<file path="src/rtl/uart_rx_param.sv">
// Parametrised UART receiver: 2-flop RX synchroniser, mid-bit sampling FSM,
// parity/framing/break detection and a valid/ready holding register.
module uart_rx_param #(
  parameter int CLKS_PER_BIT = 22274,
  parameter int DATA_BITS    = 8,
  parameter int PARITY       = 0,
  parameter int STOP_BITS    = 1
) (
  input  logic                 clk,
  input  logic                 i_reset_n,
  input  logic                 i_rx,
  input  logic                 i_ready,
  output logic [DATA_BITS-1:0] o_data,
  output logic                 o_valid,
  output logic                 o_parity_err,
  output logic                 o_frame_err,
  output logic                 o_overrun,
  output logic                 o_break
);
  localparam int CW = $clog2(CLKS_PER_BIT);
  localparam int IW = $clog2(DATA_BITS);
  localparam logic [CW-1:0] CNT_LAST = CW'(CLKS_PER_BIT - 1);
  localparam logic [CW-1:0] CNT_HALF = CW'(CLKS_PER_BIT / 2 - 1);
  localparam logic [IW-1:0] IDX_LAST = IW'(DATA_BITS - 1);

  typedef enum logic [2:0] {
    S_IDLE, S_START, S_DATA, S_PAR, S_STOP, S_EOF, S_BRK
  } state_t;

  state_t               state_q;
  logic [1:0]           sync_q;
  logic [CW-1:0]        cnt_q;
  logic [IW-1:0]        bit_idx_q;
  logic                 stop_idx_q;
  logic [DATA_BITS-1:0] shift_q;
  logic                 perr_q, ferr_q;
  logic [DATA_BITS-1:0] data_q;
  logic                 valid_q, perr_out_q, ferr_out_q, ovr_q, brk_q;

  logic rx_s, sample, stop_last, par_bad;
  assign rx_s      = sync_q[1];
  assign sample    = (cnt_q == CNT_LAST);
  assign stop_last = (STOP_BITS == 1) || stop_idx_q;
  // Odd mode inverts the sense of the even-parity check.
  assign par_bad   = (^{shift_q, rx_s}) ^ (PARITY == 2);

  always_ff @(posedge clk) begin
    if (!i_reset_n) begin
      state_q    <= S_IDLE;
      sync_q     <= 2'b11;
      cnt_q      <= '0;
      bit_idx_q  <= '0;
      stop_idx_q <= 1'b0;
      shift_q    <= '0;
      perr_q     <= 1'b0;
      ferr_q     <= 1'b0;
      data_q     <= '0;
      valid_q    <= 1'b0;
      perr_out_q <= 1'b0;
      ferr_out_q <= 1'b0;
      ovr_q      <= 1'b0;
      brk_q      <= 1'b0;
    end else begin
      sync_q <= {sync_q[0], i_rx};
      ovr_q  <= 1'b0;
      brk_q  <= 1'b0;
      cnt_q  <= cnt_q + 1'b1;
      if (valid_q && i_ready) valid_q <= 1'b0;
      case (state_q)
        S_IDLE: begin
          cnt_q <= '0;
          if (!rx_s) state_q <= S_START;
        end
        S_START: if (cnt_q == CNT_HALF) begin
          cnt_q     <= '0;
          bit_idx_q <= '0;
          perr_q    <= 1'b0;
          ferr_q    <= 1'b0;
          state_q   <= rx_s ? S_IDLE : S_DATA;
        end
        S_DATA: if (sample) begin
          cnt_q              <= '0;
          shift_q[bit_idx_q] <= rx_s;
          bit_idx_q          <= bit_idx_q + 1'b1;
          if (bit_idx_q == IDX_LAST) begin
            stop_idx_q <= 1'b0;
            state_q    <= (PARITY != 0) ? S_PAR : S_STOP;
          end
        end
        S_PAR: if (sample) begin
          cnt_q   <= '0;
          perr_q  <= par_bad;
          state_q <= S_STOP;
        end
        S_STOP: if (sample) begin
          cnt_q      <= '0;
          stop_idx_q <= 1'b1;
          if (!rx_s) ferr_q <= 1'b1;
          if (stop_last) state_q <= S_EOF;
        end
        S_EOF: begin
          cnt_q <= '0;
          // Low line, all-zero data and a bad stop bit is a break, not a frame.
          if (ferr_q && shift_q == '0 && !rx_s) begin
            brk_q   <= 1'b1;
            state_q <= S_BRK;
          end else begin
            state_q <= S_IDLE;
            if (!valid_q || i_ready) begin
              data_q     <= shift_q;
              perr_out_q <= perr_q;
              ferr_out_q <= ferr_q;
              valid_q    <= 1'b1;
            end else begin
              ovr_q <= 1'b1;
            end
          end
        end
        S_BRK: begin
          cnt_q <= '0;
          if (rx_s) state_q <= S_IDLE;
        end
        default: state_q <= S_IDLE;
      endcase
    end
  end

  assign o_data       = data_q;
  assign o_valid      = valid_q;
  assign o_parity_err = perr_out_q;
  assign o_frame_err  = ferr_out_q;
  assign o_overrun    = ovr_q;
  assign o_break      = brk_q;
endmodule
</file>
<file path="config.mk">
export PLATFORM = asap7
export DESIGN_NAME = uart_rx_param
export DESIGN_NICKNAME = d
export VERILOG_FILES = /design/src/rtl/uart_rx_param.sv
export SDC_FILE = /design/constraint.sdc
export NUM_CORES = 1
export LEC_CHECK = 0
export BUFFER_PORTS_ARGS = -buffer_cell BUFx2_ASAP7_75t_R
export CAP_MARGIN = 20
export CORE_MARGIN = 1
export CORE_UTILIZATION = 45
export CORNER = WC
export CTS_BUF_LIST = BUFx4_ASAP7_75t_R BUFx8_ASAP7_75t_R
export DETAILED_ROUTE_END_ITERATION = 6
export HOLD_SLACK_MARGIN = 15.0
export SETUP_SLACK_MARGIN = 5.0
export SLEW_MARGIN = 10
export SYNTH_ARGS = -nofsm -noshare
export SYNTH_HDL_FRONTEND = slang
export SYNTH_SLANG_ARGS = --single-unit
</file>
<file path="constraint.sdc">
# times in ps, capacitances in fF
create_clock -name clk -period 585 [get_ports clk]
set_input_delay 87.75 -clock clk [delete_from_list [all_inputs] [get_ports clk]]
set_output_delay 87.75 -clock clk [all_outputs]
set_load 5 [all_outputs]
</file>
<file path="asap7_excerpts/config.mk">
# Some lines of asap7/config.mk
# A value set with ?= is a default, which the design's own settings replace.
export DONT_USE_CELLS          = *x1p*_ASAP7* *xp*_ASAP7*
export DONT_USE_CELLS          += SDF* ICG*
export PLACE_DENSITY ?= 0.60
export MIN_ROUTING_LAYER       ?= M2
export MIN_CLK_ROUTING_LAYER   ?= M4
export MAX_ROUTING_LAYER       ?= M7
</file>
<file path="asap7_excerpts/tech.lef">
# Some lines of asap7/lef/asap7_tech_1x_201209.lef
LAYER M2
  TYPE ROUTING ;
  DIRECTION HORIZONTAL ;
  WIDTH 0.018 ;
  PITCH 0.045 0.036 ;
END M2
LAYER M3
  TYPE ROUTING ;
  DIRECTION VERTICAL ;
  PITCH 0.036 ;
  WIDTH 0.018 ;
END M3
LAYER M4
  TYPE ROUTING ;
  DIRECTION HORIZONTAL ;
  PITCH 0.048 ;
  WIDTH 0.024 ;
END M4
LAYER M5
  TYPE ROUTING ;
  DIRECTION VERTICAL ;
  PITCH 0.048 ;
  WIDTH 0.024 ;
END M5
LAYER M6
  TYPE ROUTING ;
  DIRECTION HORIZONTAL ;
  PITCH 0.064 ;
  WIDTH 0.032 ;
END M6
LAYER M7
  TYPE ROUTING ;
  DIRECTION VERTICAL ;
  PITCH 0.064 ;
  WIDTH 0.032 ;
  TYPE ROUTING ;
  DIRECTION VERTICAL ;
END M7
# Some lines of asap7/lef/asap7sc7p5t_28_R_1x_220121a.lef
SITE asap7sc7p5t
  CLASS CORE ;
  SIZE 0.054 BY 0.270 ;
END asap7sc7p5t
</file>
<file path="asap7_excerpts/setRC.tcl">
# Some lines of asap7/setRC.tcl
# Resistance in kohm and capacitance in fF, per um of wire. Final timing uses extracted values instead.
set_layer_rc -layer M2 -resistance 4.62311E-02 -capacitance 1.84542E-01
set_layer_rc -layer M3 -resistance 3.63251E-02 -capacitance 1.53955E-01
set_layer_rc -layer M4 -resistance 2.03083E-02 -capacitance 1.89434E-01
set_layer_rc -layer M5 -resistance 1.93005E-02 -capacitance 1.71593E-01
set_layer_rc -layer M6 -resistance 1.18619E-02 -capacitance 1.76146E-01
set_layer_rc -layer M7 -resistance 1.25311E-02 -capacitance 1.47030E-01
set_wire_rc -signal -resistance 3.23151E-02 -capacitance 1.73323E-01
set_wire_rc -clock -resistance 5.13971E-02 -capacitance 1.44549E-01
</file>
<file path="asap7_excerpts/cells.lib">
/* Excerpt of the cell library that the flow read, with its values unchanged. It holds, for a
   selection of cell families, the type with the most instances after synthesis (run 1). Some cells
   of the worst setup path after synthesis (run 1) are included. Delay tables are given for some
   arcs of that path, cut to the rows and columns near its slews and loads. Where several tables fit
   an arc's edges, the slowest sets its delay; tables that set no delay on this path are left out.
   The other tables are samples, cut to their first index points. All files have the units and
   conditions of the first. Other cells, attributes and tables are omitted. */
/* asap7/lib/NLDM/asap7sc7p5t_INVBUF_RVT_SS_nldm_220122.lib.gz */
library (asap7sc7p5t_INVBUF_RVT_SS_nldm_211120) {
  delay_model : table_lookup;
  capacitive_load_unit (1,ff);
  leakage_power_unit : "1pW";
  time_unit : "1ps";
  voltage_unit : "1V";
  nom_temperature : 100;
  nom_voltage : 0.63;
  operating_conditions (PVT_0P63V_100C) {
    process : 1;
    temperature : 100;
    voltage : 0.63;
  }
  lu_table_template (delay_template_7x7_x1) {
    variable_1 : input_net_transition;
    variable_2 : total_output_net_capacitance;
  }
  cell (BUFx2_ASAP7_75t_R) {
    area : 0.0729;
    leakage_power () {
      value : 1885.9;
    }
    pin (Y) {
      direction : output;
      function : "A";
    }
    pin (A) {
      direction : input;
      capacitance : 0.5065;
      rise_capacitance : 0.5065;
      fall_capacitance : 0.506375;
    }
  }
  cell (BUFx6f_ASAP7_75t_R) {
    area : 0.1458;
    pin (Y) {
      direction : output;
      function : "A";
      timing () {
        related_pin : "A";
        timing_sense : positive_unate;
        timing_type : combinational;
        cell_fall (delay_template_7x7_x1) {
          index_1 ("20, 40");
          index_2 ("2.88, 5.76");
          values ( \
            "28.8082, 32.1925", \
            "35.6888, 39.0962" \
          );
        }
      }
    }
    pin (A) {
      direction : input;
      capacitance : 1.11924;
      rise_capacitance : 1.11924;
      fall_capacitance : 1.11802;
    }
  }
  cell (INVx1_ASAP7_75t_R) {
    area : 0.04374;
    leakage_power () {
      value : 707.158;
    }
    pin (Y) {
      direction : output;
      function : "!A";
    }
    pin (A) {
      direction : input;
      capacitance : 0.578766;
      rise_capacitance : 0.578766;
      fall_capacitance : 0.578112;
    }
  }
}
/* asap7/lib/NLDM/asap7sc7p5t_SEQ_RVT_SS_nldm_220123.lib */
library (asap7sc7p5t_SEQ_RVT_SS_nldm_220123) {
  lu_table_template (delay_template_7x7) {
    variable_1 : input_net_transition;
    variable_2 : total_output_net_capacitance;
  }
  power_lut_template (passive_power_template_7x1) {
    variable_1 : input_transition_time;
  }
  cell (DFFHQNx1_ASAP7_75t_R) {
    area : 0.2916;
    leakage_power () {
      value : 3148.24;
    }
    pin (QN) {
      direction : output;
      function : "IQN";
      timing () {
        related_pin : "CLK";
        timing_sense : non_unate;
        timing_type : rising_edge;
        cell_fall (delay_template_7x7) {
          index_1 ("5, 10, 20");
          index_2 ("0.72, 1.44, 2.88");
          values ( \
            "68.9433, 77.2515, 90.3294", \
            "70.7562, 79.0601, 92.1511", \
            "74.375, 82.6789, 95.7604" \
          );
        }
      }
    }
    pin (CLK) {
      direction : input;
      capacitance : 0.446638;
      rise_capacitance : 0.446567;
      fall_capacitance : 0.446638;
      internal_power () {
        when : "(!D * !QN)";
        fall_power (passive_power_template_7x1) {
          index_1 ("5, 10, 20");
          values ( \
            "0.451302, 0.449199, 0.445102" \
          );
        }
      }
    }
    pin (D) {
      direction : input;
      capacitance : 0.524726;
      rise_capacitance : 0.524726;
      fall_capacitance : 0.518657;
    }
    ff (IQN,IQNN) {
      clocked_on : "CLK";
      next_state : "!D";
    }
  }
}
/* asap7/lib/NLDM/asap7sc7p5t_SIMPLE_RVT_SS_nldm_211120.lib.gz */
library (asap7sc7p5t_SIMPLE_RVT_SS_nldm_211120) {
  lu_table_template (delay_template_7x7_x1) {
    variable_1 : input_net_transition;
    variable_2 : total_output_net_capacitance;
  }
  power_lut_template (power_template_7x7_x1) {
    variable_1 : input_transition_time;
    variable_2 : total_output_net_capacitance;
  }
  cell (AND2x4_ASAP7_75t_R) {
    area : 0.1458;
    pin (Y) {
      direction : output;
      function : "(A * B)";
      timing () {
        related_pin : "B";
        timing_sense : positive_unate;
        timing_type : combinational;
        cell_rise (delay_template_7x7_x1) {
          index_1 ("10, 20, 40, 80");
          index_2 ("2.88, 5.76");
          values ( \
            "28.371, 33.9928", \
            "31.7077, 37.3114", \
            "37.8685, 43.4613", \
            "46.6679, 52.425" \
          );
        }
      }
    }
    pin (A) {
      direction : input;
      capacitance : 0.952813;
      rise_capacitance : 0.952813;
      fall_capacitance : 0.933266;
    }
    pin (B) {
      direction : input;
      capacitance : 0.914873;
      rise_capacitance : 0.914334;
      fall_capacitance : 0.914873;
    }
  }
  cell (NAND2x1_ASAP7_75t_R) {
    area : 0.08748;
    leakage_power () {
      value : 1019.9;
    }
    pin (Y) {
      direction : output;
      function : "(!A) + (!B)";
      internal_power () {
        related_pin : "B";
        rise_power (power_template_7x7_x1) {
          index_1 ("5, 10");
          index_2 ("0.72, 1.44, 2.88");
          values ( \
            "0.154834, 0.159677, 0.1632", \
            "0.148475, 0.154539, 0.158739" \
          );
        }
      }
    }
    pin (A) {
      direction : input;
      capacitance : 0.924899;
      rise_capacitance : 0.924899;
      fall_capacitance : 0.89242;
    }
    pin (B) {
      direction : input;
      capacitance : 0.924444;
      rise_capacitance : 0.924352;
      fall_capacitance : 0.924444;
    }
  }
  cell (OR3x1_ASAP7_75t_R) {
    area : 0.08748;
    pin (Y) {
      direction : output;
      function : "(A) + (B) + (C)";
      timing () {
        related_pin : "C";
        timing_sense : positive_unate;
        timing_type : combinational;
        cell_fall (delay_template_7x7_x1) {
          index_1 ("40, 80");
          index_2 ("1.44, 2.88");
          values ( \
            "55.4759, 64.4735", \
            "61.5917, 70.8082" \
          );
        }
      }
    }
    pin (A) {
      direction : input;
      capacitance : 0.549179;
      rise_capacitance : 0.549179;
      fall_capacitance : 0.548439;
    }
    pin (B) {
      direction : input;
      capacitance : 0.510903;
      rise_capacitance : 0.504309;
      fall_capacitance : 0.510903;
    }
    pin (C) {
      direction : input;
      capacitance : 0.511424;
      rise_capacitance : 0.50249;
      fall_capacitance : 0.511424;
    }
  }
  cell (OR5x2_ASAP7_75t_R) {
    area : 0.13122;
    pin (Y) {
      direction : output;
      function : "(A) + (B) + (C) + (D) + (E)";
      timing () {
        related_pin : "A";
        timing_sense : positive_unate;
        timing_type : combinational;
        cell_fall (delay_template_7x7_x1) {
          index_1 ("10, 20");
          index_2 ("1.44, 2.88, 5.76, 11.52");
          values ( \
            "75.4099, 83.5566, 96.1762, 115.993", \
            "77.0327, 85.1928, 97.7603, 117.646" \
          );
        }
      }
    }
    pin (A) {
      direction : input;
      capacitance : 0.482378;
      rise_capacitance : 0.482378;
      fall_capacitance : 0.475361;
    }
    pin (B) {
      direction : input;
      capacitance : 0.432073;
      rise_capacitance : 0.428502;
      fall_capacitance : 0.432073;
    }
    pin (C) {
      direction : input;
      capacitance : 0.430421;
      rise_capacitance : 0.424835;
      fall_capacitance : 0.430421;
    }
    pin (D) {
      direction : input;
      capacitance : 0.432765;
      rise_capacitance : 0.425255;
      fall_capacitance : 0.432765;
    }
    pin (E) {
      direction : input;
      capacitance : 0.470521;
      rise_capacitance : 0.460639;
      fall_capacitance : 0.470521;
    }
  }
  cell (XNOR2x1_ASAP7_75t_R) {
    area : 0.17496;
    pin (Y) {
      direction : output;
      function : "(A * B) + (!A * !B)";
      timing () {
        related_pin : "B";
        timing_sense : negative_unate;
        timing_type : combinational;
        when : "!A";
        cell_rise (delay_template_7x7_x1) {
          index_1 ("20, 40");
          index_2 ("0.72, 1.44, 2.88");
          values ( \
            "18.6137, 23.3377, 32.6307", \
            "22.6811, 28.1263, 37.6479" \
          );
        }
      }
    }
    pin (A) {
      direction : input;
      capacitance : 1.3931;
      rise_capacitance : 1.38115;
      fall_capacitance : 1.3931;
    }
    pin (B) {
      direction : input;
      capacitance : 1.40192;
      rise_capacitance : 1.39616;
      fall_capacitance : 1.40192;
    }
  }
}
</file>
Cells and area after synthesis (run 1), for the excerpt's cell types
{"lib_cell": "DFFHQNx1", "n": 46, "area_um2": 13.414}
{"lib_cell": "INVx1", "n": 38, "area_um2": 1.662}
{"lib_cell": "BUFx2", "n": 33, "area_um2": 2.406}
{"lib_cell": "NAND2x1", "n": 29, "area_um2": 2.537}
{"lib_cell": "OR3x1", "n": 13, "area_um2": 1.137}
{"lib_cell": "XNOR2x1", "n": 1, "area_um2": 0.175}
{"lib_cell": "AND2x4", "n": 1, "area_um2": 0.146}
{"lib_cell": "BUFx6f", "n": 1, "area_um2": 0.146}
{"lib_cell": "OR5x2", "n": 1, "area_um2": 0.131}
{"lib_cell": "types not in the excerpt (23)", "n": 123, "area_um2": 13.545}
{"lib_cell": "all cells", "n": 286, "area_um2": 35.298}

Worst setup path after synthesis (run 1), arc by arc
No wires, ideal clock.
{"block": "synth_launch", "kind": "register to register", "launch_clock_arrival_ps": 0.0}
{"lib_cell": "DFFHQNx1", "arc": "CLK->QN", "edge_in_out": "rise->fall", "input_slew_ps": 0.0, "fanout": 1, "load_cap_fF": 1.12, "arc_delay_ps": 71.7}
{"lib_cell": "BUFx6f", "arc": "A->Y", "edge_in_out": "fall->fall", "input_slew_ps": 35.8, "fanout": 8, "load_cap_fF": 4.95, "arc_delay_ps": 36.7}
{"lib_cell": "OR5x2", "arc": "A->Y", "edge_in_out": "fall->fall", "input_slew_ps": 16.2, "fanout": 5, "load_cap_fF": 2.95, "arc_delay_ps": 84.9}
{"lib_cell": "OR4x2", "arc": "D->Y", "edge_in_out": "fall->fall", "input_slew_ps": 41.7, "fanout": 5, "load_cap_fF": 3.25, "arc_delay_ps": 85.7}
{"lib_cell": "OR5x1", "arc": "E->Y", "edge_in_out": "fall->fall", "input_slew_ps": 38.1, "fanout": 4, "load_cap_fF": 2.42, "arc_delay_ps": 91.2}
{"lib_cell": "OR3x1", "arc": "C->Y", "edge_in_out": "fall->fall", "input_slew_ps": 44.6, "fanout": 2, "load_cap_fF": 1.90, "arc_delay_ps": 59.1}
{"lib_cell": "XNOR2x1", "arc": "B->Y", "edge_in_out": "fall->rise", "input_slew_ps": 31.8, "fanout": 1, "load_cap_fF": 0.91, "arc_delay_ps": 22.4}
{"lib_cell": "AND2x4", "arc": "B->Y", "edge_in_out": "rise->rise", "input_slew_ps": 29.7, "fanout": 1, "load_cap_fF": 0.52, "arc_delay_ps": 30.1}
{"block": "synth_path_end", "t_arrival_ps": 481.8, "t_required_ps": 557.5, "path_slack_ps": 75.7}

==> metrics.txt, run 1 <==
status complete, no violations; mapped cell area 35.3 µm²; die area between 100 and 150 µm²; fmax about 1.9 GHz; Clock Latency Late Sink 84 ps; Final Instance Area between 30 and 40 µm²; Num CTS Buffers 5; first drt pass iteration count 2; Warnings, synthesis 1; first-pass GRT wire length approximately 860 µm; Port-buffer cells 16; number of global-route vias before repair roughly 2000; WP data required 651 ps; starting density of the core a little under half; drt total wl 493 µm; setup violators final 0; P_leak 0.486 µW; Routed Antenna Nets 0; Max Fanout on Critical Path 8; CTS Hold Bufs 0; final cell count without fillers 344; htree depth 2; CTS Sinks 46; M4 routed WL 27 µm; Finished Core Util 48.4%; most area-consuming cells after synthesis DFFHQNx1, OA211x2, NAND2x1; Critical Path End cnt_q[14]; synthesized flop and latch total 46; Worst EP arrival 602 ps; DP HPWL 364 µm; area leader, netlist DFFHQNx1; crit path from cnt_q[0]; async set-or-reset flop fraction in the synthesized netlist 0%; CTS root buffer BUFx4; grt total ovfl 0; Die Ht 10.9 µm; CTS tree built; Rel. slew slack 22.6%; vias per cell 6.35; HP Class input port to flop; Worst VDD drop 1.20 mV; sum of negative setup slack 0 ps; nets@finish 283; r2r startpoint cnt_q[0]; dpl cell area ~36 µm²; Final GP Congestion approximately 0.52; share of cells above drive strength 1 32.5%; CTS max path bufs 2; Wirelength per Cell 1.43 µm; Setup crit end kind flop; Syn Nets just under 300; placed cell count 336; CP Launch Type flop; std cell rows 32; Clock Skews 6.91 ps; post-route minimum period 537 ps; synth unique cells 32; post-CTS setup buffer count 0; worst slew pin tran 248 ps; flop2flop setup slack 48 ps; sequential-to-total area share from yosys stat 38.0%; PnR Total Power 145 µW; filler instances 389; M3 wire length between 200 and 250 µm; routed vias 2183; mean post-synth cell area between 0.1 and 0.15 µm²; RSZ-0062 raised after global routing false; largest net degree at the start of global routing 35; DRT iter0 DRCs between 40 and 50; fin. max-slew vios 0; number of diodes 0; MaxCap Viol Count 0; Area growth, synth to finish 4.21%; IO Count 17; Syn Inst Count 286; Most used DFF post-synth DFFHQNx1; reg2reg end cnt_q[14]; pwr dens 3950 mW/mm²; period utilization 91.7%; WS Path Type flop to flop; Hold Vio Cnt, Final 0; M2 wire length about 210 µm; Yosys top cell area share 38.0%; clk slew on worst S/H paths 40 ps; reg2reg path depth 6; DRC Markers 0; post-CTS sizing 0; Die Wd 10.9 µm; core region area 76.0 µm²; Total Routing Usage GR 5.35%
routing by layer:
metal  track usage [%]  part of all wire (%)
M4                1.81                   5.5
M3                10.8                    49
M5                1.39                   1.6
M7                   0                     0
M2                12.0                    43
M6                   0                     0
critical path: stages, from the launching register on:
cell and delay [ps]:
DFFHQNx1 121, OR5x2 101, OR4x2 87, OR5x1 96
OR3x1 61, XNOR2x1 23, AND2x4 31
worst min path at each step:
stage          startpoint         to  cells past startpoint
6_report             i_rx  sync_q[0]                      3
5_1_grt              i_rx  sync_q[0]                      3
4_1_cts              i_rx  sync_q[0]                      3
3_5_place_dp    sync_q[0]  sync_q[1]                      1
3_3_place_gp    sync_q[0]  sync_q[1]                      1
2_1_floorplan   sync_q[0]  sync_q[1]                      1
logic make-up after synthesis:
family	Yosys count	synth area share, %
AOI/OAI and AO/OA	45	14.0
xor gates and xnor gates	12	5.49
buffers and inverters	73	12.3
DFF	46	38.0
and+or+nand+nor	110	30.2
synthesized netlist by cell type, types with 2 or more instances:
library cell	count
OR2x2	4
OA21x2	6
XNOR2x2	9
AO32x1	2
NOR2x1	7
AO21x1	8
INVx1	38
OR3x1	13
NAND2x1	29
XOR2x2	2
OR5x1	4
DFFHQNx1	46
NOR3x1	3
AND5x1	3
OAI21x1	4
AND4x1	4
OR4x1	2
AND2x2	10
OA211x2	23
BUFx2	33
OR4x2	3
NAND3x1	4
AND3x1	20
stage by stage:
stage          hold slack [ps]  setup slack [ps]
2_1_floorplan             67.4              75.7
3_3_place_gp              68.6              55.6
3_5_place_dp              69.7              49.9
4_1_cts                   22.7              47.2
5_1_grt                   21.7              32.5
6_report                  23.8              48.4
power breakdown:
group	internal, µW	switching [µW]	total (µW)
Clock	14.1	25.0	39.1
Combinational	11.4	13.5	25.3
Sequential	77.5	3.40	81.0
sequential cells by signal, indices dropped and copies added, names as in the netlist:
register      flops
ferr_q            1
o_parity_err      1
state_q           3
bit_idx_q         3
shift_q           8
perr_q            1
o_valid           1
cnt_q            15
o_break           1
o_overrun         1
sync_q            2
o_frame_err       1
o_data            8
cell type report:
type                            instances  area, µm²  area share, %
Clock buffer                            5      0.510           1.39
Clock inverter                          3      0.248          0.674
Inverter                               38       1.66           4.52
Multi-Input combinational cell        167       17.6           47.7
Sequential cell                        46       13.4           36.5
Tap cell                               64       1.87           5.07
Timing Repair Buffer                   21       1.53           4.16
placed cells by master (no fill, tap or decap), drive strengths merged, types with 8 or more instances in the layout:
master	count
DFFHQN	46
INV	41
NAND2	29
BUF	26
OA211	23
AND3	21
OR3	13
AND2	11
XNOR2	10
AO21	8
Note: power is estimated with default switching activity, not from simulation.
==> run 2: changes to the inputs <==
CELL_PAD_IN_SITES_DETAIL_PLACEMENT = 1   (was default)
CELL_PAD_IN_SITES_GLOBAL_PLACEMENT = 1   (was default)
PLACE_DENSITY_LB_ADDON = 0.1   (was default)
==> metrics.txt, run 2 (synthesis gave the netlist of run 1 again) <==
DRC Markers 0 (unchanged); post-route minimum period 526 ps (-10.3 ps); Crit path largest cell delay 107 ps (-14 ps); commonest non-fill, non-tap cell in the layout DFFHQNx1; most frequent cells in the layout DFFHQNx1, INVx1, NAND2x1; CTS Hold Bufs 0 (unchanged); vias per cell 6.26 (-1.4%); pwr dens 3990 mW/mm² (+0.83%); HP Class input port to flop; Hold Vio Cnt, Final 0 (unchanged); Worst EP arrival 591 ps (-12 ps); share of cells above drive strength 1 33.0% (+0.48 points); fin. max-slew vios 0 (unchanged); CTS Sinks 46 (unchanged); first drt pass iteration count 4 (+2); routed vias 2165 (-0.82%); setup violators final 0 (unchanged); critical path, cell by cell OR5x2 -> OR4x2 -> OR5x1 -> OR3x1 -> XNOR2x1 -> AND2x4; Clock Latency Late Sink 82 ps (-2 ps); drt total wl 539 µm (+9.3%); DP HPWL 405 µm (+11%); Setup crit end kind flop; filler instances 531 (+37%); status complete, no violations; top cell family by delay on the critical path simple AND/OR/NAND/NOR gates; CTS max path bufs 2 (unchanged); die area 118 µm² (unchanged); final cell count without fillers 346 (+0.58%); largest net degree at the start of global routing 35 (unchanged); clk slew on worst S/H paths 39 ps (-2 ps); first-pass GRT wire length 922 µm (+7.8%); std cell rows 32 (unchanged); Rel. slew slack 20.6% (-2.0 points); Area growth, synth to finish 4.71%; PnR Total Power 147 µW (+1.3%); nets@finish 285 (+0.71%); max reg flops 15 (unchanged); Biggest register cnt_q; Die Ht 10.9 µm (unchanged); Die Wd 10.9 µm (unchanged); P_leak 0.489 µW (+0.68%); WP buf/inv 0 (unchanged); tightest hold margin 27.0 ps (+3.23 ps); sum of negative setup slack 0 ps (unchanged); WS Path Type flop to flop; fmax 1.90 GHz (+2.0%); worst slew pin tran 254 ps (+6.46 ps); core region area 76.0 µm² (unchanged); post-CTS setup buffer count 0 (unchanged); number of diodes 0 (unchanged); CP Launch Type flop; period utilization 90.0% (-1.8 points); starting density of the core 46.4% (unchanged); placed cell count 338 (+0.60%); post-CTS sizing 0 (unchanged); Clock Skews 5.39 ps (-1.52 ps); MaxCap Viol Count 0 (unchanged); Routed Antenna Nets 0 (unchanged); WP data required 649 ps (about the same); Worst VDD drop 1.05 mV (-13%); Total Routing Usage GR 5.74% (+0.39 points); Wirelength per Cell 1.56 µm (+8.7%); hold path start i_rx; DRT iter0 DRCs 29 (-40%); Num CTS Buffers 5 (unchanged); CTS tree built; Max Fanout on Critical Path 5 (-3); htree depth 2 (unchanged); grt total ovfl 0 (unchanged); RSZ-0062 raised after global routing false; r2r startpoint cnt_q[1]; number of global-route vias before repair 2114 (+6.3%); IO Count 17 (unchanged); CTS root buffer BUFx4; Final GP Congestion 0.503 (-3.4%); CP max stage cell DFFHQNx1; crit path from cnt_q[1]; Port-buffer cells 16 (unchanged)
run 2: cell count changes in the layout (fill, tap and decap cells not counted):
cell / previous run / this run
BUFx4: 5 / 7
INVx3: 0 / 1
INVx4: 1 / 0
INVx5: 1 / 0
BUFx2: 21 / 23
INVx2: 1 / 0
run 2: power breakdown:
group | switching (µW) | internal [µW] | total (µW) | leakage, µW
logic | 15.2 | 12.0 | 27.6 | 0.360
clock network | 22.6 | 17.4 | 40.1 | 0.0126
registers | 1.95 | 77.6 | 79.6 | 0.117
total | 39.8 | 107 | 147 | 0.489
run 2: worst paths after layout:
check | endpoint | slack [ps] | cells past startpoint
min | sync_q[0] | 27 | 3
max | cnt_q[14] | 59 | 6
min reg2reg | sync_q[1] | 69 | 1
max reg2reg | cnt_q[14] | 59 | 6
run 2: worst min-delay path, delay by kind of cell:
kind	cells	cell delay, ps
buffers and inverters	2	34
and+or+nand+nor	1	11
run 2: metal layers:
metal | up-vias | GRT usage (%) | routed length (µm)
M1 | 929 | - | -
M5 | 0 | 1.39 | 9
M4 | 12 | 1.17 | 19
M3 | 54 | 12.5 | 276
M2 | 1170 | 12.6 | 234
M7 | - | 0 | 0
M6 | 0 | 0 | 0
run 2: metrics by stage:
step	worst slack [ps]	instance area, µm²	utilization, %
after global placement	67.4	36.2	47.6
after detailed placement	62.5	36.2	47.6
after floorplan	75.7	35.3	-
final	58.7	37.0	48.6
after global routing	41.7	37.0	48.6
after CTS	58.3	37.0	48.6
run 2: area by class of cell:
cell class                      instances  area [µm²]  area share, %
Inverter                               38        1.66           4.50
Clock buffer                            7       0.714           1.93
Multi-Input combinational cell        167        17.6           47.5
Sequential cell                        46        13.4           36.3
Clock inverter                          1      0.0729          0.197
Timing Repair Buffer                   23        1.68           4.54
Tap cell                               64        1.87           5.05
